[config.mk]
export PLATFORM = ihp-sg13g2
export DESIGN_NAME = imm_gen_pipe
export DESIGN_NICKNAME = d
export VERILOG_FILES = /design/src/rtl/imm_gen_pipe.sv
export SDC_FILE = /design/constraint.sdc
export NUM_CORES = 1
export LEC_CHECK = 0
export BUFFER_PORTS_ARGS = -buffer_cell sg13g2_buf_2
export CAP_MARGIN = 30
export CORE_UTILIZATION = 57
export CTS_CLUSTER_SIZE = 6
export DETAILED_ROUTE_END_ITERATION = 7
export PLACE_DENSITY = 0.82
export SETUP_SLACK_MARGIN = 0.2
export SYNTH_ARGS = -nofsm -noshare
export SYNTH_HDL_FRONTEND = slang
export SYNTH_SLANG_ARGS = --single-unit
[constraint.sdc]
create_clock -name clk -period 3.7 [get_ports clk]
set_clock_uncertainty 0.05 [all_clocks]
set_input_delay 0.74 -clock clk [delete_from_list [all_inputs] [get_ports clk]]
set_output_delay 0.74 -clock clk [all_outputs]
set_load 0.02 [all_outputs]
[src/rtl/imm_gen_pipe.sv]
// rtl/imm_gen_pipe.sv - pipelined RV32I/RV64I immediate generator with a 2-entry output buffer
// Decodes the format and immediate on push; the consumer sees the head entry straight from storage.
module imm_gen_pipe #(
  parameter int XLEN       = 32,
  parameter bit SHAMT_ZEXT = 1'b1
) (
  input  logic            clk,
  input  logic            rst,
  input  logic            flush,
  input  logic            in_valid,
  output logic            in_ready,
  input  logic [31:0]     instr_word,
  output logic            out_valid,
  input  logic            out_ready,
  output logic [XLEN-1:0] imm,
  output logic [4:0]      rd,
  output logic [4:0]      rs1,
  output logic [4:0]      rs2,
  output logic [2:0]      fmt,
  output logic            illegal
);

  logic [31:0]     w_raw;
  logic [31:0]     w_shamt;
  logic [XLEN-1:0] w_imm;
  logic [2:0]      w_fmt;
  logic            w_illegal;
  logic [2:0]      w_funct3;
  logic            w_push;
  logic            w_pop;

  logic [XLEN-1:0] r_imm     [2];
  logic [4:0]      r_rd      [2];
  logic [4:0]      r_rs1     [2];
  logic [4:0]      r_rs2     [2];
  logic [2:0]      r_fmt     [2];
  logic            r_illegal [2];
  logic [1:0]      r_count;
  logic            r_wr_ptr;
  logic            r_rd_ptr;

  assign w_funct3 = instr_word[14:12];
  assign w_shamt  = (XLEN == 64) ? {26'd0, instr_word[25:20]} : {27'd0, instr_word[24:20]};

  // w_raw holds the immediate already sign-extended to 32 bits; the cast widens it to XLEN.
  always_comb begin
    w_raw     = 32'd0;
    w_fmt     = 3'd7;
    w_illegal = 1'b0;
    case (instr_word[6:0])
      7'b0110111, 7'b0010111: begin
        w_fmt = 3'd4;
        w_raw = {instr_word[31:12], 12'd0};
      end
      7'b1101111: begin
        w_fmt = 3'd5;
        w_raw = {{11{instr_word[31]}}, instr_word[31], instr_word[19:12],
                 instr_word[20], instr_word[30:21], 1'b0};
      end
      7'b0010011: begin
        w_fmt = 3'd1;
        if (SHAMT_ZEXT && (w_funct3 == 3'b001 || w_funct3 == 3'b101))
          w_raw = w_shamt;
        else
          w_raw = {{20{instr_word[31]}}, instr_word[31:20]};
      end
      7'b1100111, 7'b0000011, 7'b1110011: begin
        w_fmt = 3'd1;
        w_raw = {{20{instr_word[31]}}, instr_word[31:20]};
      end
      7'b0100011: begin
        w_fmt = 3'd2;
        w_raw = {{20{instr_word[31]}}, instr_word[31:25], instr_word[11:7]};
      end
      7'b1100011: begin
        w_fmt = 3'd3;
        w_raw = {{19{instr_word[31]}}, instr_word[31], instr_word[7],
                 instr_word[30:25], instr_word[11:8], 1'b0};
      end
      7'b0110011: begin
        w_fmt = 3'd0;
      end
      default: begin
        w_fmt     = 3'd7;
        w_illegal = 1'b1;
      end
    endcase
  end

  assign w_imm = XLEN'($signed(w_raw));

  assign in_ready  = (r_count != 2'd2) && !rst;
  assign out_valid = (r_count != 2'd0);
  assign w_push    = in_valid && in_ready;
  assign w_pop     = out_valid && out_ready;

  always_ff @(posedge clk or posedge rst) begin
    if (rst) begin
      r_count  <= 2'd0;
      r_wr_ptr <= 1'b0;
      r_rd_ptr <= 1'b0;
      for (int i = 0; i < 2; i++) begin
        r_imm[i]     <= '0;
        r_rd[i]      <= 5'd0;
        r_rs1[i]     <= 5'd0;
        r_rs2[i]     <= 5'd0;
        r_fmt[i]     <= 3'd0;
        r_illegal[i] <= 1'b0;
      end
    end else if (flush) begin
      r_count  <= 2'd0;
      r_wr_ptr <= 1'b0;
      r_rd_ptr <= 1'b0;
    end else begin
      if (w_push) begin
        r_imm[r_wr_ptr]     <= w_imm;
        r_rd[r_wr_ptr]      <= instr_word[11:7];
        r_rs1[r_wr_ptr]     <= instr_word[19:15];
        r_rs2[r_wr_ptr]     <= instr_word[24:20];
        r_fmt[r_wr_ptr]     <= w_fmt;
        r_illegal[r_wr_ptr] <= w_illegal;
        r_wr_ptr            <= ~r_wr_ptr;
      end
      if (w_pop)
        r_rd_ptr <= ~r_rd_ptr;
      if (w_push && !w_pop)
        r_count <= r_count + 2'd1;
      else if (w_pop && !w_push)
        r_count <= r_count - 2'd1;
    end
  end

  assign imm     = r_imm[r_rd_ptr];
  assign rd      = r_rd[r_rd_ptr];
  assign rs1     = r_rs1[r_rd_ptr];
  assign rs2     = r_rs2[r_rd_ptr];
  assign fmt     = r_fmt[r_rd_ptr];
  assign illegal = r_illegal[r_rd_ptr];

endmodule

==> results.toml, run 1 <==
[outcome]
status = "finished, violations left"
violations = "max-fanout violations"

[cells_and_area]
drive_gt1_share_pct = 18.3
fin_cells = 657
layout_common_cells = "106 x dfrbpq_1, 91 x buf_2, 80 x mux2_1"
finish.net_count = 690
antennaDiodeCount = 0
area_growth_pct = 12.2
stdcell_area_um2 = 11000
final_common_cell = "dfrbpq_1"

[global_routing]
grt_start_max_net_pins = 17
grt_pass1_wl_um = 30100
grt-ovfl-total = 0
grt_usage_pct = 9.47
grt_pass1_vias = 4451
antenna_found_initial = 0

[die]
die-area_um2 = 27500
dieWidth_um = 166
start_util_pct = 58.2
die_h_um = 166
taps = 0
core-area_um2 = 16800
pin_count = 90
rows = 34

[placement]
dp_hpwl_um = 14800
place.gp.congestion = 0.499
place_area_um2 = 10500
portBuffers = 89
dp_cells = 634

[worst_setup_path]
cp_num_buf_inv = 3
crit_top_cell = "buf_1"
cp_slowest_cell = "dfrbpq_1"
startpoint_type = "flop"
critPathRequiredTime_ns = 2.91
rr_startpoint = "r_count[1]"
r2r_slack_ns = 1.96
worstPathCellList = "buf_1, buf_1, mux2_1, buf_2"
cpPeakStageDelay_ns = 0.29
critPathTopFamily = "buffers and inverters"
cp-end-kind = "output pin"
cp-startpoint = "r_rd_ptr"
critPathArrivalTime_ns = 1.50
worstPathMaxFanout = 8
crit_type = "reg2out"

[drt]
post-route-drc-count = 0
metal2_length_um = 10100
dr_total_vias = 4363
wl_per_cell_um = 29.1
wl_metal4_um = 685
wl_um = 19100
drt_pass1_iterations = 4
ant_nets = 0
route.metal3.wl_um = 8250
drtIter0Drc = 196
via_per_inst = 6.64

[sta]
fmax_mhz = 436
rsz0062_at_grt = "no"
setup_viol = 0
report.final.slew_viol_count = 0
worst_pin_slew_ns = 0.474
tns_ns = 0
post-route-period-util_pct = 61.9
final.min_clock_period_ns = 2.29
hold_viol_final = 0
slew_headroom_pct = 81.1
drv_fanout = 1

[clocking]
path_clk_slew_ns = 0.04
cts_tree = "done"
ctsHtreeMaxLevel = 4
holdBufCountCts = 0
root_buffer = "buf_4"
cts_setup_buffers = 0
cts_inserted_buffers = 17
cts_num_sinks = 106
ctsResizeCount = 0
cts_max_path_buffers = 2
clock_latency_ns = 0.34

[yosys]
ys_seq_area_share_pct = 53.2
yosys_warnings = 1
syn_inst = 529
synth_top_flop_cell = "dfrbpq_1"
ys_types = 34
synth-seq-cells = 106
syn_avg_cell_area_um2 = 18.5
synth_nets = 566
mappedNetlistArea_um2 = 9770

[power]
p_leak_nw = 434
p_per_area_nw_per_um2 = 268
ir_worst_vdd_mv = 2.24

[worst_hold_path]
hp-class = "reg2reg"
min-delay-start = "r_imm[7]"

[flow_run]
drv_cap = 0
-- layout make-up --
| cell class | count | area (um2) |
|---|---|---|
| Fill cell | 805 | 5820 |
| Sequential cell | 106 | 5190 |
| Multi-Input combinational cell | 368 | 4040 |
| Timing Repair Buffer | 146 | 1220 |
| Clock buffer | 17 | 392 |
| Inverter | 14 | 76.2 |
| Clock inverter | 6 | 32.7 |
-- worst paths after layout --
check,endpoint,cells past startpoint
max in group asynchronous,r_fmt[5],6
hold reg to reg,r_imm[7],2
setup reg to reg,r_rs1[7],6
hold / removal,r_imm[7],2
min in group asynchronous,r_count[1],2
setup / recovery,imm[17],4
-- Yosys cell counts (3+ instances only) --
cell      instances  area [um2]
buf_4             9         131
buf_2            14         127
buf_1            14         102
nand3_1          42         381
a21oi_1          38         345
buf_8             4        94.3
nand4_1           3        32.7
nand2b_1          4        36.3
or4_1             3        43.5
and2_1            4        36.3
dfrbpq_1        106        5190
nand2_1          47         341
a21o_1            9         114
mux2_1           80        1450
a22oi_1           5        54.2
inv_1            14        76.2
nor2_1           45         327
nor2b_1           9        81.6
o21ai_1          54         490
or2_1             3        27.2
nor2_2            4        43.5
-- flip-flops by register name (all words and copies together) (netlist names), 2 cells and up --
| name | count |
|---|---|
| r_imm | 64 |
| r_fmt | 6 |
| r_count | 2 |
| r_rd | 10 |
| r_rs1 | 10 |
| r_rs2 | 10 |
| r_illegal | 2 |
-- cell families after synthesis --
family                 share of synthesized area (%)
AO/OA/AOI/OAI                                   10.6
XOR/XNOR                                       0.446
buffers and inverters                           5.42
flip-flops                                      53.2
multiplexers                                    14.9
AND/OR/NAND/NOR                                 15.5
-- worst reg2reg max path, stage by stage (launching register included) --
cell      delay [ns]
dfrbpq_1        0.23
nor2b_1         0.29
or4_1           0.20
buf_1           0.18
buf_1           0.23
buf_1           0.24
mux2_1          0.21
-- routing by layer --
layer   share of wire [%]  global-route usage (%)
Metal3                 43                    13.9
Metal4                3.6                  0.0329
Metal5               0.15                       0
Metal2                 53                    25.3
-- where the power goes --
group          switching, W  internal (W)
Clock              0.000269      0.000331
Sequential        0.0000760       0.00182
Combinational      0.000226      0.000218
Total              0.000571       0.00237
-- through the flow --
step                      hold WS [ns]  util [%]  power, W  setup WS (ns)
after floorplan                  0.212         -   0.00219          0.880
after global placement           0.221      62.8   0.00233           1.48
after detailed placement         0.229      62.8   0.00235           1.39
after CTS                        0.240      65.3   0.00295           1.38
after global routing             0.259      65.3   0.00305           1.25
final                            0.241      65.3   0.00294           1.41
No activity file was read; power rests on OpenSTA's default activity.
==> run 2: changes to the inputs <==
--- a/config.mk
+++ b/config.mk
@@ -5,6 +5,7 @@
 export SDC_FILE = /design/constraint.sdc
 export NUM_CORES = 1
 export LEC_CHECK = 0
+export ABC_AREA = 1
 export BUFFER_PORTS_ARGS = -buffer_cell sg13g2_buf_2
 export CAP_MARGIN = 30
 export CORE_UTILIZATION = 57
==> constraint.sdc (replaced) <==
create_clock -name clk -period 2.2 [get_ports clk]
set_clock_uncertainty 0.05 [all_clocks]
set_input_delay 0.44 -clock clk [delete_from_list [all_inputs] [get_ports clk]]
set_output_delay 0.44 -clock clk [all_outputs]
set_load 0.02 [all_outputs]
==> results.toml, run 2 <==
[worst_setup_path]
critPathRequiredTime_ns = 1.71
worstPathMaxFanout = 8
cp-end-kind = "output pin"
critPathArrivalTime_ns = 1.38
crit_type = "reg2out"
startpoint_type = "flop"
r2r_cells = 8
cp-startpoint = "r_rd_ptr"
r2r-end = "r_rs1[5]"
rr_startpoint = "r_count[0]"
r2r_slack_ns = 0.64
worstSetupEndpoint = "imm[9]"

[yosys]
synth-seq-cells = 106
mappedNetlistArea_um2 = 9770
synth_top_cells_by_count = "153 x nand2_1, 106 x dfrbpq_1, 57 x nand2_2"
syn_inst = 593
synth_top_flop_cell = "dfrbpq_1"
yosysMostFrequentCell = "nand2_1"
synth_top_cell_by_area = "dfrbpq_1"
yosys-top-cells-area = "dfrbpq_1 53%, nand2_1 11%, mux2_1 8.4%"
ys_seq_area_share_pct = 53.2
synth_nets = 630
yosys_warnings = 1
synth_top_area_share_pct = 53.2
syn_avg_cell_area_um2 = 16.5
ys_types = 26

[outcome]
status = "finished, violations left"
violations = "max-fanout violations"

[drt]
drtIter0Drc = 247
via_per_inst = 6.03
wl_um = 19100
ant_nets = 0
post-route-drc-count = 0
wl_per_cell_um = 25.9
drt_pass1_iterations = 4
dr_total_vias = 4441

[cells_and_area]
max_flop_register = "r_imm"
fin_util_pct = 66.0
finish.net_count = 770
layout_common_cells = "153 x nand2_1, 106 x dfrbpq_1, 92 x buf_2"
fillCellCount = 860
area_growth_pct = 13.5
largest_register_ffs = 64
final_common_cell = "nand2_1"
antennaDiodeCount = 0
drive_gt1_share_pct = 24.3

[die]
start_util_pct = 58.2
rows = 34
die-area_um2 = 27500
die_h_um = 166
core-area_um2 = 16800
pin_count = 90
taps = 0
dieWidth_um = 166

[clocking]
cts_inserted_buffers = 17
ctsHtreeMaxLevel = 4
clock_latency_ns = 0.33
path_clk_slew_ns = 0.04
cts_max_path_buffers = 2
cts_tree = "done"
root_buffer = "buf_4"
cts_num_sinks = 106

[global_routing]
grt_pass1_wl_um = 30700
grt_usage_pct = 9.62
grt-ovfl-total = 0
antenna_found_initial = 0
grt_start_max_net_pins = 17
grt_pass1_vias = 4597

[sta]
hold_viol_final = 0
drv_fanout = 1
post-route-period-util_pct = 84.8
setup_viol = 0
slew_headroom_pct = 85.4
fmax_mhz = 536
final.min_clock_period_ns = 1.87
report.final.slew_viol_count = 0
tns_ns = 0
rsz0062_at_grt = "no"
worst_pin_slew_ns = 0.366

[power]
p_per_area_nw_per_um2 = 525
p_leak_nw = 421
ir_worst_vdd_mv = 9.44

[placement]
portBuffers = 89
dp_hpwl_um = 15300
place.gp.congestion = 0.563

[worst_hold_path]
hp-class = "in2reg"

[flow_run]
drv_cap = 0
==> run 2: cell types whose count changed after synthesis, moves of 4 or more <==
cell,change
o21ai_1,-15
nand2_2,+55
buf_4,-4
inv_1,+24
mux2_1,-35
nand3_1,-31
a21o_1,-9
nand2_1,+106
nor2b_1,-7
==> run 2: timing repair <==
item,in CTS,in global routing
hold endpoints to repair,0,0
hold buffers,0,0
setup endpoints to repair,0,2
resized for setup,0,1
setup buffers,0,0
==> run 2: routing by layer <==
layer	track usage, %	up-vias	wire (um)
Metal4	0.246	2	672
Metal2	24.5	2061	9980
Metal5	0	-	13
Metal3	14.8	114	8410
Metal1	-	2264	-
==> run 2: report_power, final <==
part	internal (W)	switching (W)	total [W]
clock	0.000557	0.000452	0.00101
sequential	0.00335	0.000185	0.00354
combinational	0.000560	0.000705	0.00126
total	0.00447	0.00134	0.00581
==> run 2: through the flow <==
step / total power [W] / cell area, um2 / hold slack (ns) / setup WS, ns / cells
after floorplan: 0.00435 / 9770 / 0.220 / 0.574 / 593
after global placement: 0.00478 / 10700 / 0.233 / 0.498 / 714
after detailed placement: 0.00484 / 10700 / 0.236 / 0.408 / 714
after CTS: 0.00585 / 11100 / 0.228 / 0.288 / 737
after global routing: 0.00607 / 11100 / 0.226 / 0.218 / 737
final: 0.00581 / 11100 / 0.244 / 0.334 / 737
==> run 2: critical path, cell delays in order, from the launching register on <==
cell and delay (ns):
dfrbpq_1 0.24, buf_1 0.22, buf_1 0.24, mux2_1 0.23, buf_2 0.11
==> run 2: cells by family (layout without fill, tap and decap cells) <==
logic type | count (synthesis) | count (layout) | synth area share, %
multiplexers | 45 | 45 | 8.36
AO/OA/AOI/OAI | 86 | 86 | 8.14
flip-flops | 106 | 106 | 53.2
XOR/XNOR | 1 | 1 | 0.149
AND/OR/NAND/NOR | 279 | 279 | 23.6
buffers and inverters | 76 | 220 | 6.56
==> run 2: cell type report <==
cell class | count | area, um2 | share of cell area, %
clock buffers | 17 | 392 | 3.54
clock inverters | 6 | 32.7 | 0.295
inverters | 42 | 241 | 2.18
multi-input cells | 411 | 3930 | 35.5
flip-flops and latches | 106 | 5190 | 46.9
repair buffers | 155 | 1290 | 11.7
==> run 2: worst min-delay path by stage <==
stage | start | endpoint | slack (ns) | cells past startpoint
4_1_cts | instr_word[8] | r_rd[6] | 0.23 | 3
3_5_place_dp | r_imm[15] | r_imm[15] | 0.24 | 2
6_report | instr_word[8] | r_rd[6] | 0.24 | 3
3_3_place_gp | r_imm[13] | r_imm[13] | 0.23 | 2
2_1_floorplan | r_fmt[3] | r_fmt[3] | 0.22 | 2
5_1_grt | instr_word[9] | r_rd[7] | 0.23 | 3
==> run 3: changes to the inputs <==
==> constraint.sdc (replaced) <==
create_clock -name clk -period 1.83 [get_ports clk]
set_clock_uncertainty 0.05 [all_clocks]
set_input_delay 0.366 -clock clk [delete_from_list [all_inputs] [get_ports clk]]
set_output_delay 0.366 -clock clk [all_outputs]
set_load 0.02 [all_outputs]
==> results.toml, run 3 (synthesis gave the netlist of run 2 again) <==
[outcome]
status = "finished, violations left"
violations = "max-fanout violations"

[drt]
dr_total_vias = 4492
wl_um = 19700
wl_per_cell_um = 26.3
drt_pass1_iterations = 4
drtIter0Drc = 249
ant_nets = 0
via_per_inst = 6.00
post-route-drc-count = 0

[cells_and_area]
multi_input_area_um2 = 3930
antennaDiodeCount = 0
largest_register_ffs = 64
area_growth_pct = 14.9
layout_common_cells = "153 x nand2_1, 105 x dfrbpq_1, 102 x buf_2"
finish.net_count = 782
final_common_cell = "nand2_1"
fillCellCount = 833
max_flop_register = "r_imm"
ff_latch_area_um2 = 5190
drive_gt1_share_pct = 26.0

[placement]
place_ws_ns = 0.174
dp_hpwl_um = 15600
portBuffers = 89
place.gp.congestion = 0.576

[die]
start_util_pct = 58.2
die_h_um = 166
die-area_um2 = 27500
dieWidth_um = 166
pin_count = 90
taps = 0
rows = 34
core-area_um2 = 16800

[worst_setup_path]
critPathRequiredTime_ns = 1.41
worstPathMaxFanout = 8
critPathArrivalTime_ns = 1.15
crit_type = "reg2out"
cp-end-kind = "output pin"
rr_startpoint = "r_count[0]"
cp-startpoint = "r_rd_ptr"
startpoint_type = "flop"

[global_routing]
grt-busiest-layer = "Metal2"
metal4_usage_pct = 0.230
grt_pass1_vias = 4633
use_metal2_pct = 25.6
grt_usage_pct = 9.81
antenna_found_initial = 0
use_metal3_pct = 14.7
grt-ovfl-total = 0
grt_pass1_wl_um = 31400
grt_start_max_net_pins = 17

[clocking]
path_clk_slew_ns = 0.04
cts_inserted_buffers = 17
root_buffer = "buf_4"
cts_tree = "done"
cts_num_sinks = 106
clock_latency_ns = 0.34
cts_max_path_buffers = 2
ctsHtreeMaxLevel = 4

[sta]
worst_pin_slew_ns = 0.325
rsz0062_at_grt = "yes"
fmax_mhz = 638
report.final.slew_viol_count = 0
drv_fanout = 1
final.min_clock_period_ns = 1.57
worst_slack_ns = 0.264
hold_viol_final = 0
setup_viol = 0
post-route-period-util_pct = 85.6
tns_ns = 0
slew_headroom_pct = 87.1

[power]
p_leak_nw = 415
p_per_area_nw_per_um2 = 626
ir_worst_vdd_mv = 12.4

[worst_hold_path]
hp-class = "in2reg"
min-delay-start = "instr_word[15]"

[flow_run]
drv_cap = 0
==> run 3: changes by cell type in the layout (fill, tap and decap cells not counted), sizes merged <==
cell / previous run / this run
buf: 172 / 184
==> run 3: final cells by class <==
cell class	instances	area share (%)
Sequential cell	106	46.3
Multi-Input combinational cell	411	35.1
Timing Repair Buffer	167	12.7
Clock buffer	17	3.49
Inverter	42	2.15
Clock inverter	6	0.291
==> run 3: what timing repair did <==
action                                  in CTS  in global routing
cloned                                       0                  0
resized for setup                            6                  1
setup buffers                                0                  2
endpoints found under the setup margin      31                 28
hold buffers                                 0                  0
==> run 3: report_power, final <==
| group | switching (W) | internal (W) |
|---|---|---|
| Combinational | 0.000866 | 0.000699 |
| Clock | 0.000548 | 0.000670 |
| Sequential | 0.000211 | 0.00403 |
==> run 3: worst paths after layout <==
kind	depth (start not counted)	slack, ns	end
max	4	0.26	imm[18]
min in group asynchronous	2	0.24	r_rd_ptr
max reg2reg	9	0.36	r_imm[44]
min reg2reg	2	0.25	r_imm[14]
max in group asynchronous	5	0.94	r_fmt[1]
min	3	0.14	r_rs1[5]
==> run 3: per-layer routing <==
metal   vias to the layer above  part of all wire [%]  routed length, um
Metal2                     2097                    54              10500
Metal4                        0                   3.3                643
Metal5                        -                     0                  0
Metal3                      102                    43               8490
Metal1                     2293                     -                  -
==> run 3: per-stage QoR <==
step           util [%]  area [um2]  hold slack [ns]  power [W]  std cells
6_report           66.9       11200            0.145    0.00703        749
5_1_grt            66.9       11200            0.124    0.00733        749
4_1_cts            66.7       11200            0.130    0.00706        747
3_5_place_dp       64.1       10800            0.237    0.00583        724
3_3_place_gp       64.1       10800            0.232    0.00575        724
2_1_floorplan         -        9770            0.220    0.00523        593
==> run 3: critical path, cell delays in order (launching register included) <==
cell	delay, ns
dfrbpq_2	0.22
buf_4	0.14
buf_4	0.14
mux2_1	0.20
buf_2	0.11
